$ cat config.mk
export PLATFORM = ihp-sg13g2
export DESIGN_NAME = rr_mux21_stage_flat
export DESIGN_NICKNAME = d
export VERILOG_FILES = /design/src/rtl/rr_mux21_stage_pkg.sv /design/src/rtl/rr_mux21_stage_if.sv /design/src/rtl/rr_mux21_stage_mux21.sv /design/src/rtl/rr_mux21_stage.sv /design/src/flat_wrapper.sv
export SDC_FILE = /design/constraint.sdc
export NUM_CORES = 1
export LEC_CHECK = 0
export BUFFER_PORTS_ARGS = -buffer_cell sg13g2_buf_2
export CORE_AREA = 18 18 81 84
export CTS_BUF_LIST = sg13g2_buf_8
export DETAILED_ROUTE_END_ITERATION = 8
export DIE_AREA = 0 0 99 102
export PLACE_DENSITY = 0.59
export SLEW_MARGIN = 30
export SYNTH_ARGS = -nofsm -noshare
export SYNTH_HDL_FRONTEND = slang
export SYNTH_SLANG_ARGS = --single-unit
$ cat constraint.sdc
create_clock -name clk -period 0.85 [get_ports clk]
set_input_delay 0.0425 -clock clk [delete_from_list [all_inputs] [get_ports clk]]
set_output_delay 0.0425 -clock clk [all_outputs]
set_load 0.005 [all_outputs]
$ cat src/rtl/rr_mux21_stage_pkg.sv
// Shared constants for the round-robin mux21 stage: select encoding and FSM states.
package rr_mux21_stage_pkg;

    localparam logic SEL_A = 1'b0;
    localparam logic SEL_B = 1'b1;

    typedef enum logic {
        ST_EMPTY = 1'b0,
        ST_FULL  = 1'b1
    } state_t;

endpackage

$ cat src/rtl/rr_mux21_stage_if.sv
// Handshake bundle: two producer channels in, one registered consumer channel out.
interface rr_mux21_stage_if #(
    parameter int WIDTH = 8
);
    logic             a_valid;
    logic [WIDTH-1:0] a_data;
    logic             a_ready;
    logic             b_valid;
    logic [WIDTH-1:0] b_data;
    logic             b_ready;
    logic             out_valid;
    logic [WIDTH-1:0] out_data;
    logic             out_ready;
    logic             out_sel;

    // Environment side: producers and consumer.
    modport master (
        output a_valid, a_data, b_valid, b_data, out_ready,
        input  a_ready, b_ready, out_valid, out_data, out_sel
    );

    // Arbitration stage side.
    modport slave (
        input  a_valid, a_data, b_valid, b_data, out_ready,
        output a_ready, b_ready, out_valid, out_data, out_sel
    );
endinterface

$ cat src/rtl/rr_mux21_stage_mux21.sv
// One-bit 2:1 mux; sel=0 passes in0, sel=1 passes in1.
module mux21 (
    input  logic in0,
    input  logic in1,
    input  logic sel,
    output logic y
);
    assign y = sel ? in1 : in0;
endmodule

$ cat src/rtl/rr_mux21_stage.sv
// Round-robin 2-input arbiter feeding a bank of mux21 cells into a one-entry
// output register with valid/ready toward the consumer.
module rr_mux21_stage
    import rr_mux21_stage_pkg::*;
#(
    parameter int WIDTH = 8
) (
    input  logic                clk,
    input  logic                rst,
    rr_mux21_stage_if.slave     bus
);

    state_t           state;
    state_t           state_next;
    logic             last_grant;
    logic             grant;
    logic             grant_valid;
    logic             can_accept;
    logic             xfer;
    logic [WIDTH-1:0] mux_out;
    logic [WIDTH-1:0] data_p0;
    logic             sel_p0;

    // Under contention the channel not served last wins; idle cycles keep the pointer.
    always_comb begin
        grant       = SEL_A;
        grant_valid = bus.a_valid | bus.b_valid;
        if (bus.a_valid && bus.b_valid) begin
            grant = ~last_grant;
        end else if (bus.b_valid) begin
            grant = SEL_B;
        end
    end

    assign can_accept  = (state == ST_EMPTY) | bus.out_ready;
    assign xfer        = can_accept & grant_valid;
    assign bus.a_ready = xfer & (grant == SEL_A);
    assign bus.b_ready = xfer & (grant == SEL_B);

    for (genvar i = 0; i < WIDTH; i++) begin : g_bit
        mux21 u_mux (
            .in0 (bus.a_data[i]),
            .in1 (bus.b_data[i]),
            .sel (grant),
            .y   (mux_out[i])
        );
    end

    always_comb begin
        state_next = state;
        case (state)
            ST_EMPTY: if (xfer) state_next = ST_FULL;
            ST_FULL:  if (bus.out_ready && !xfer) state_next = ST_EMPTY;
            default:  state_next = ST_EMPTY;
        endcase
    end

    // Stage p0: output register, loaded on every accepted word.
    always_ff @(posedge clk or posedge rst) begin
        if (rst) begin
            state      <= ST_EMPTY;
            last_grant <= SEL_B;
            data_p0    <= '0;
            sel_p0     <= SEL_A;
        end else begin
            state <= state_next;
            if (xfer) begin
                last_grant <= grant;
                data_p0    <= mux_out;
                sel_p0     <= grant;
            end
        end
    end

    assign bus.out_valid = (state == ST_FULL);
    assign bus.out_data  = data_p0;
    assign bus.out_sel   = sel_p0;

endmodule

$ cat src/flat_wrapper.sv
// flat-port wrapper written by rule: the top's interface ports become plain ports
module rr_mux21_stage_flat import rr_mux21_stage_pkg::*;
#(
    parameter int WIDTH = 8
)
  (clk, rst, bus_a_valid, bus_a_data, bus_b_valid, bus_b_data, bus_out_ready, bus_a_ready, bus_b_ready, bus_out_valid, bus_out_data, bus_out_sel);
  rr_mux21_stage_if #(.WIDTH(WIDTH)) bus_i ();
  input  logic clk;
  input  logic rst;
  input wire logic [$bits(bus_i.a_valid)-1:0] bus_a_valid;
  input wire logic [$bits(bus_i.a_data)-1:0] bus_a_data;
  input wire logic [$bits(bus_i.b_valid)-1:0] bus_b_valid;
  input wire logic [$bits(bus_i.b_data)-1:0] bus_b_data;
  input wire logic [$bits(bus_i.out_ready)-1:0] bus_out_ready;
  output wire logic [$bits(bus_i.a_ready)-1:0] bus_a_ready;
  output wire logic [$bits(bus_i.b_ready)-1:0] bus_b_ready;
  output wire logic [$bits(bus_i.out_valid)-1:0] bus_out_valid;
  output wire logic [$bits(bus_i.out_data)-1:0] bus_out_data;
  output wire logic [$bits(bus_i.out_sel)-1:0] bus_out_sel;
  assign bus_i.a_valid = bus_a_valid;
  assign bus_i.a_data = bus_a_data;
  assign bus_i.b_valid = bus_b_valid;
  assign bus_i.b_data = bus_b_data;
  assign bus_i.out_ready = bus_out_ready;
  assign bus_a_ready = bus_i.a_ready;
  assign bus_b_ready = bus_i.b_ready;
  assign bus_out_valid = bus_i.out_valid;
  assign bus_out_data = bus_i.out_data;
  assign bus_out_sel = bus_i.out_sel;
  rr_mux21_stage #(.WIDTH(WIDTH)) u_core (.clk(clk), .rst(rst), .bus(bus_i));
endmodule
==> results.yml, run 1 <==
detailed_routing:
  ant_nets: 0
  firstDrtPassIters: 4
  drc: 0
  dr_wl_metal4_um: 5
  wl_metal2_um: 1180
  wl_per_cell_um: 24.1
  viasPerCell: 4.99
  drt-initial-drc-count: 18
  via_count: 474
  totalWireLength_um: 2290
  wl_metal3_um: 1100
die:
  initial_core_util_pct: 24.1
  die_h_um: 102
  io_pins: 33
  die_w_um: 99
  dieArea_sq_mm: 0.0101
  rows: 17
  taps: 0
  placeableCoreArea_sq_mm: 0.00401
cts:
  cts_buffers: 3
  cts-root-buf: "buf_8"
  hold_buffers: 0
  cts_sinks: 11
  htree_levels: 1
  ctsLongestPathBuffers: 2
  insertion_delay_ps: 130
  tritoncts: "done"
  clk_pin_slew_ps: 30
timing:
  relSlewSlack_pct: 91.8
  drv_fanout: 0
  slew_violations: 0
  rsz0062_at_grt: "false"
  fin_crit_ps: 777
  min_period_over_period_pct: 91.4
  worstMarginPinSlew_ps: 204
  max_freq_mhz: 1290
  timing.hold.ws_ps: 86.2
  setup_tns_ps: 0
  setup_viol: 0
  hold_viol_final: 0
  fin_skew_ps: 1.34
global_route:
  grt_max_degree: 9
  grt_pass1_wl_um: 3450
  grt_usage_pct: 3.35
  antenna_found_initial: 0
  grt_overflow: 0
  grt_pass1_vias: 523
worst_setup_path:
  cp-end-kind: "primary output"
  arrival_ps: 730
  start_kind: "flip-flop"
  worstSetupPathType: "reg2out"
  cp.required_ps: 810
  critPathMaxFanout: 4
worst_hold_path:
  hp-class: "in2reg"
logic_synthesis:
  synth_top_area_cell: "dfrbpq_1"
  synth_area_leaders: "dfrbpq_1 (56%), a22oi_1 (9.0%), nand2_1 (7.5%), a21oi_1 (4.7%), buf_16 (4.7%)"
  synth_area_sq_um: 967
  yosysUniqueCellTypes: 14
  syn_nets: 75
  ys_ff_latch: 11
  synthCells: 54
  seq_area_frac_synth_pct: 55.7
  synth_top_area_share_pct: 55.7
  yosys_warnings: 1
  synth_area_per_cell_sq_um: 17.9
status:
  outcome: "completed"
finish:
  num_antenna_cells: 0
  nNetsFinal: 117
  layout-drive-gt1-share_pct: 44.2
  seq_area_sq_um: 541
  layout_common_cells: "buf_2 (36), nand2_1 (10), dfrbpq_1 (10), a22oi_1 (8), inv_1 (7)"
  final_common_cell: "buf_2"
  multiInputGateArea_sq_um: 330
  nFillCells: 285
  area_growth_pct: 37.3
  final_cells: 95
power_and_ir_drop:
  total_power_mw: 1.40
  p_leak_nw: 172
  ir_drop_uv: 6940
  p_per_area_mw_per_mm2: 1050
placed_design:
  place_congestion: 0.494
  numPortBuffers: 32
  dp_cells: 88
  dp_hpwl_um: 1930
flow_run:
  drv_cap: 0
## what timing repair did
item	CTS	global route
resized for setup	0	5
setup buffers	0	3
hold endpoints to repair	0	0
endpoints found under the setup margin	0	10
## critical path, stage by stage, from the launching register on
cell and delay [ps]:
dfrbpq_2 180, nand2b_2 50, o21ai_1 100, buf_2 150, nor2_2 40, buf_2 80
## per-stage QoR
stage	area (sq um)	setup slack [ps]	utilization, %
after floorplan	967	161	-
final	1330	73.1	33.1
after global placement	1220	74.5	30.4
after global routing	1330	2.32	33.1
after CTS	1300	3.48	32.3
after detailed placement	1220	24.8	30.4
## final timing paths
kind,start,endpoint,slack [ps],cells past startpoint
setup / recovery,u_core.bus.out_valid$_DFF_PP0_,bus_a_ready,70,5
hold reg to reg,u_core.bus.out_valid$_DFF_PP0_,u_core.bus.out_valid$_DFF_PP0_,290,2
min in group asynchronous,rst,u_core.bus.out_data[7]$_DFFE_PP0P_,220,2
max in group asynchronous,rst,u_core.bus.out_sel$_DFFE_PP0P_,450,3
hold / removal,bus_a_data[7],u_core.bus.out_data[7]$_DFFE_PP0P_,90,3
setup reg to reg,u_core.bus.out_valid$_DFF_PP0_,u_core.last_grant$_DFFE_PP1P_,80,5
## layer usage
metal,GRT usage [%],vias to the layer above,part of all wire [%]
Metal3,5.61,2,48
Metal4,0,0,0.22
Metal5,0,-,0
Metal2,7.99,197,52
Metal1,-,275,-
## layout make-up
type                       instances  area share (%)
timing repair buffer              39            26.2
clock buffer                       3            5.33
multi-input combinational         35            24.9
clock inverter                     1           0.410
sequential                        11            40.7
inverter                           6            2.46
## logic make-up after synthesis
kind of cell / after synthesis / synth area share (%)
AOI/OAI and AO/OA: 19 / 20.1
and+or+nand+nor: 16 / 13.7
buffers and inverters: 8 / 10.5
DFF: 11 / 55.7
## state kept, by name, indices dropped and copies added (netlist names)
signal                count
u_core.last_grant         1
u_core.bus.out_sel        1
u_core.bus.out_data       8
u_core.bus.out_valid      1
## cell usage after synthesis
library cell / instances
dfrbpq_1: 11
nand2_1: 10
a22oi_1: 8
inv_1: 6
a21oi_1: 5
o21ai_1: 4
a21o_1: 2
nor2_1: 2
and2_1: 1
and3_1: 1
buf_16: 1
buf_8: 1
nand2b_1: 1
nand2b_2: 1
## power breakdown
part / internal, mW / switching [mW] / total (mW)
Clock: 0.263 / 0.125 / 0.388
Sequential: 0.782 / 0.0237 / 0.806
Combinational: 0.109 / 0.0925 / 0.201
(Power assumes the default switching activity.)
==> inputs of run 2 (changes only) <==
MAX_ROUTING_LAYER = Metal4   (was default)
==> run 2 against run 1 <==
Sequential share of layout area unchanged. Combinational power about the same. Largest power group unchanged. Sequential cell count unchanged. Register-to-register slack about the same. Worst hold slack about the same. Largest cell class unchanged. Utilization unchanged. Worst setup slack got worse by 0.80 ps. Via count decreased by 0.21%. Critical path depth unchanged. Global-route usage increased by 1.3 points.
==> results.yml, run 2 (synthesis gave the netlist of run 1 again) <==
detailed_routing:
  totalWireLength_um: 2290
  firstDrtPassIters: 4
  ant_nets: 0
  drc: 0
  drt-initial-drc-count: 19
  wl_per_cell_um: 24.1
  viasPerCell: 4.98
  via_count: 473
timing:
  relSlewSlack_pct: 91.8
  setup_viol: 0
  rsz0062_at_grt: "false"
  slew_violations: 0
  hold_viol_final: 0
  min_period_over_period_pct: 91.5
  setup_tns_ps: 0
  drv_fanout: 0
  worstMarginPinSlew_ps: 206
  fin_skew_ps: 1.22
  max_freq_mhz: 1290
  fin_crit_ps: 778
cts:
  ctsLongestPathBuffers: 2
  cts-root-buf: "buf_8"
  tritoncts: "done"
  hold_buffers: 0
  insertion_delay_ps: 120
  htree_levels: 1
  cts_sinks: 11
  cts_buffers: 3
  clk_pin_slew_ps: 30
global_route:
  antenna_found_initial: 0
  grt_usage_pct: 4.62
  grt_overflow: 0
  grt_pass1_wl_um: 3460
  grt_max_degree: 9
  grt_pass1_vias: 525
power_and_ir_drop:
  intPower_mw: 1.15
  power_frac_comb_pct: 14.5
  seq_power_share_pct: 57.7
  switching_power_mw: 0.240
  ir_drop_uv: 6940
  clock_power_share_pct: 27.8
  total_power_mw: 1.39
  switching_share_pct: 17.2
  p_per_area_mw_per_mm2: 1050
  p_leak_nw: 172
worst_setup_path:
  worstSetupPathType: "reg2out"
  critPathMaxFanout: 4
  arrival_ps: 740
  cp-end-kind: "primary output"
  start_kind: "flip-flop"
  cp.required_ps: 810
status:
  outcome: "completed"
placed_design:
  numPortBuffers: 32
  dp_hpwl_um: 1930
  dp_cells: 88
  place_congestion: 0.619
finish:
  final_cells: 95
  final_common_cell: "buf_2"
  num_antenna_cells: 0
  largest_reg_flops: 8
  layout_common_cells: "buf_2 (36), nand2_1 (10), dfrbpq_1 (10), a22oi_1 (8), inv_1 (7)"
  layout-drive-gt1-share_pct: 44.2
  nNetsFinal: 117
  area_growth_pct: 37.3
die:
  rows: 17
  dieArea_sq_mm: 0.0101
  taps: 0
  die_w_um: 99
  placeableCoreArea_sq_mm: 0.00401
  initial_core_util_pct: 24.1
  io_pins: 33
  die_h_um: 102
flow_run:
  drv_cap: 0
worst_hold_path:
  hp-class: "in2reg"
[run 2: cell counts in the layout (fill, tap and decap cells not counted)]
Identical to the previous run, type by type.
[run 2: cell type report]
class,count,area [sq um]
clock buffer,3,70.8
clock inverter,1,5.44
fill,285,2680
inverter,6,32.7
multi-input combinational,35,330
sequential,11,541
timing repair buffer,39,348
[run 2: what timing repair did]
item,in CTS,in global routing
endpoints found under the setup margin,0,10
gates resized for setup,0,5
setup buffers,0,3
[run 2: worst max-delay path: stages, from the launching register on]
cell,delay (ps)
dfrbpq_2,180
nand2b_2,50
o21ai_1,100
buf_2,150
nor2_2,40
buf_2,80
[run 2: per-layer routing]
metal | wire (um) | share of wire [%] | track usage [%]
Metal3 | 1110 | 48 | 5.61
Metal2 | 1170 | 51 | 7.99
Metal4 | 7 | 0.31 | 0
Metal5 | 0 | 0 | -
[run 2: path summary, 6_finish.rpt]
kind	start	endpoint	slack, ps	cells past startpoint
setup / recovery	u_core.bus.out_valid$_DFF_PP0_	bus_a_ready	70	5
hold / removal	bus_a_data[7]	u_core.bus.out_data[7]$_DFFE_PP0P_	90	3
setup reg to reg	u_core.bus.out_valid$_DFF_PP0_	u_core.last_grant$_DFFE_PP1P_	80	5
hold reg to reg	u_core.bus.out_valid$_DFF_PP0_	u_core.bus.out_valid$_DFF_PP0_	290	2
max in group asynchronous	rst	u_core.bus.out_sel$_DFFE_PP0P_	440	3
min in group asynchronous	rst	u_core.bus.out_data[7]$_DFFE_PP0P_	220	2
[run 2: power groups by stage]
stage | Sequential [mW] | Clock [mW] | Combinational, mW
after detailed placement | 0.810 | 0 | 0.200
after floorplan | 0.808 | 0 | 0.104
after global routing | 0.811 | 0.421 | 0.229
after global placement | 0.809 | 0 | 0.197
final | 0.805 | 0.388 | 0.202
after CTS | 0.806 | 0.396 | 0.200
[run 2: per-stage QoR]
| step | utilization (%) | area [sq um] | hold WS [ps] | setup WS (ps) |
|---|---|---|---|---|
| 2_1_floorplan | - | 967 | 147 | 161 |
| 3_3_place_gp | 30.4 | 1220 | 213 | 74.5 |
| 3_5_place_dp | 30.4 | 1220 | 216 | 24.8 |
| 4_1_cts | 32.3 | 1300 | 82.5 | 3.48 |
| 5_1_grt | 33.1 | 1330 | 87.0 | 2.32 |
| 6_report | 33.1 | 1330 | 86.3 | 72.3 |
==> inputs of run 3 (changes only) <==
CAP_MARGIN = 15   (was default)
SYNTH_HIERARCHICAL = 1   (was default)
==> run 3 against run 2 <==
The run now ends with setup timing unresolved. Synthesized cell count decreased by 22%. Critical path depth decreased by 1. Critical path type is now reg2reg. Clock-buffer cell count unchanged. Sequential power increased by 2.7%. Cell area increased by 3.1%. Final cell count decreased by 14%. Sequential cell count unchanged. Maximum frequency decreased by 8.5%. Non-clock buffer count decreased by 3. Worst setup slack got worse by 73 ps. Die area unchanged. Combinational power increased by 24%.
==> results.yml, run 3 <==
status:
  outcome: "complete, but fails checks"
  violations: "setup timing"
die:
  initial_core_util_pct: 24.1
  die_w_um: 99
  taps: 0
  placeableCoreArea_sq_mm: 0.00401
  dieArea_sq_mm: 0.0101
  io_pins: 33
  rows: 17
  die_h_um: 102
detailed_routing:
  drc: 0
  wl_metal2_um: 999
  wl_metal3_um: 1160
  via_count: 426
  firstDrtPassIters: 2
  drt-initial-drc-count: 4
  dr_wl_metal4_um: 5
  totalWireLength_um: 2170
  wl_per_cell_um: 26.4
  ant_nets: 0
  viasPerCell: 5.20
timing:
  fin_ws_ps: -0.286
  fin_skew_ps: 1.56
  min_period_over_period_pct: 100
  relSlewSlack_pct: 89.3
  setup_tns_ps: -0.286
  fin_crit_ps: 850
  hold_viol_final: 0
  worstMarginPinSlew_ps: 267
  drv_fanout: 0
  max_freq_mhz: 1180
  slew_violations: 0
  setup_viol: 1
  rsz0062_at_grt: "true"
global_route:
  grt_max_degree: 9
  grt_pass1_wl_um: 3330
  grt_usage_pct: 4.25
  grt_overflow: 0
  antenna_found_initial: 0
  grt_pass1_vias: 494
cts:
  ctsResizeCount: 0
  clk_pin_slew_ps: 30
  cts-root-buf: "buf_8"
  cts_buffers: 3
  ctsLongestPathBuffers: 2
  cts_sinks: 11
  htree_levels: 1
  insertion_delay_ps: 120
  hold_buffers: 0
  tritoncts: "done"
logic_synthesis:
  ys.flop_type: "dfrbpq_1"
  synthCells: 42
  ys_top_cells_by_count: "mux2_1 (16), dfrbpq_1 (11), inv_1 (3)"
  synth_area_per_cell_sq_um: 23.0
  yosysMostFrequentCell: "mux2_1"
  syn_nets: 63
  seq_area_frac_synth_pct: 55.8
  synth_top_area_share_pct: 55.8
  synth_top_area_cell: "dfrbpq_1"
  yosys_warnings: 12
  ys_ff_latch: 11
  yosysUniqueCellTypes: 12
  synth_area_leaders: "dfrbpq_1 (56%), mux2_1 (30%), and2_1 (1.9%), nand2b_1 (1.9%), inv_1 (1.7%)"
  synth_area_sq_um: 965
finish:
  nNetsFinal: 104
  final_common_cell: "buf_2"
  num_antenna_cells: 0
  multiInputGateArea_sq_um: 412
  layout-drive-gt1-share_pct: 47.6
  largest_reg_flops: 8
  area_growth_pct: 41.9
  fin_area_sq_mm: 0.00137
  nFillCells: 266
  layout_common_cells: "buf_2 (32), mux2_1 (16), dfrbpq_1 (11), inv_1 (4)"
  seq_area_sq_um: 539
power_and_ir_drop:
  ir_drop_uv: 2960
  p_per_area_mw_per_mm2: 1070
  total_power_mw: 1.47
  p_leak_nw: 173
worst_setup_path:
  path_cells: "nand2b_1 > and2_2 > mux2_1 > mux2_1"
  start_kind: "flip-flop"
  cp-end-kind: "flip-flop"
  arrival_ps: 860
  cpPeakStageDelay_ps: 190
  critPathMaxFanout: 8
  cp.required_ps: 860
  critPathTopFamily: "multiplexers"
  crit_slowest_cell: "mux2_1"
  worst-path-buf-inv: 0
  worstSetupPathType: "reg2reg"
  crit_path_frequent_cell: "mux2_1"
placed_design:
  place_area_sq_mm: 0.00129
  place_congestion: 0.579
  numPortBuffers: 32
  dp_slack_ps: -9.04
  dp_hpwl_um: 1820
flow_run:
  drv_cap: 0
worst_hold_path:
  hp-class: "in2reg"
run 3: area by class of cell:
class                      count  share of cell area [%]
multi-input combinational     28                    30.1
inverter                       3                    1.19
sequential                    11                    39.3
clock inverter                 1                   0.397
timing repair buffer          36                    23.8
clock buffer                   3                    5.17
run 3: through the flow:
| stage | cells | hold slack (ps) | utilization [%] |
|---|---|---|---|
| 2_1_floorplan | 42 | 153 | - |
| 3_3_place_gp | 77 | 248 | 32.1 |
| 3_5_place_dp | 77 | 258 | 32.1 |
| 4_1_cts | 82 | 120 | 34.2 |
| 5_1_grt | 82 | 140 | 34.2 |
| 6_report | 82 | 120 | 34.2 |
run 3: kinds of logic (layout without fill, tap and decap cells):
group / after synthesis / count (layout) / synth area share [%]
muxes: 16 / 16 / 30.1
DFF: 11 / 11 / 55.8
and+or+nand+nor: 9 / 9 / 8.46
AOI/OAI and AO/OA: 3 / 3 / 3.94
buffers and inverters: 3 / 43 / 1.69
run 3: tightest hold or removal path, stage by stage:
cell and delay (ps):
buf_2 70, nor2_2 40, nand2_1 30
run 3: layer usage:
| metal | part of all wire (%) | vias to the layer above | track usage (%) |
|---|---|---|---|
| Metal1 | - | 237 | - |
| Metal2 | 46 | 187 | 6.77 |
| Metal3 | 54 | 2 | 5.61 |
| Metal4 | 0.23 | 0 | 0 |
| Metal5 | 0 | - | - |
run 3: path summary, 6_finish.rpt:
| kind | startpoint | to | slack, ps | cells past startpoint |
|---|---|---|---|---|
| max | u_core/last_grant$_DFFE_PP1P_ | u_core/bus.out_data[0]$_DFFE_PP0P_ | -0.3 | 4 |
| min reg2reg | u_core/bus.out_sel$_DFFE_PP0P_ | u_core/bus.out_sel$_DFFE_PP0P_ | 310 | 1 |
| max reg2reg | u_core/last_grant$_DFFE_PP1P_ | u_core/bus.out_data[0]$_DFFE_PP0P_ | -0.3 | 4 |
| max in group asynchronous | rst | u_core/bus.out_data[1]$_DFFE_PP0P_ | 440 | 3 |
| min in group asynchronous | rst | u_core/bus.out_data[2]$_DFFE_PP0P_ | 240 | 2 |
| min | bus_b_valid | u_core/bus.out_valid$_DFF_PP0_ | 120 | 3 |
run 3: timing repair:
item | 4_1_cts | 5_1_grt
setup endpoints to repair | 8 | 8
setup buffers | 1 | 0
pin swaps | 1 | 0
run 3: report_power, final:
group | internal, mW | switching, mW | total [mW]
clock network | 0.263 | 0.129 | 0.392
registers | 0.800 | 0.0266 | 0.827
logic | 0.163 | 0.0884 | 0.251
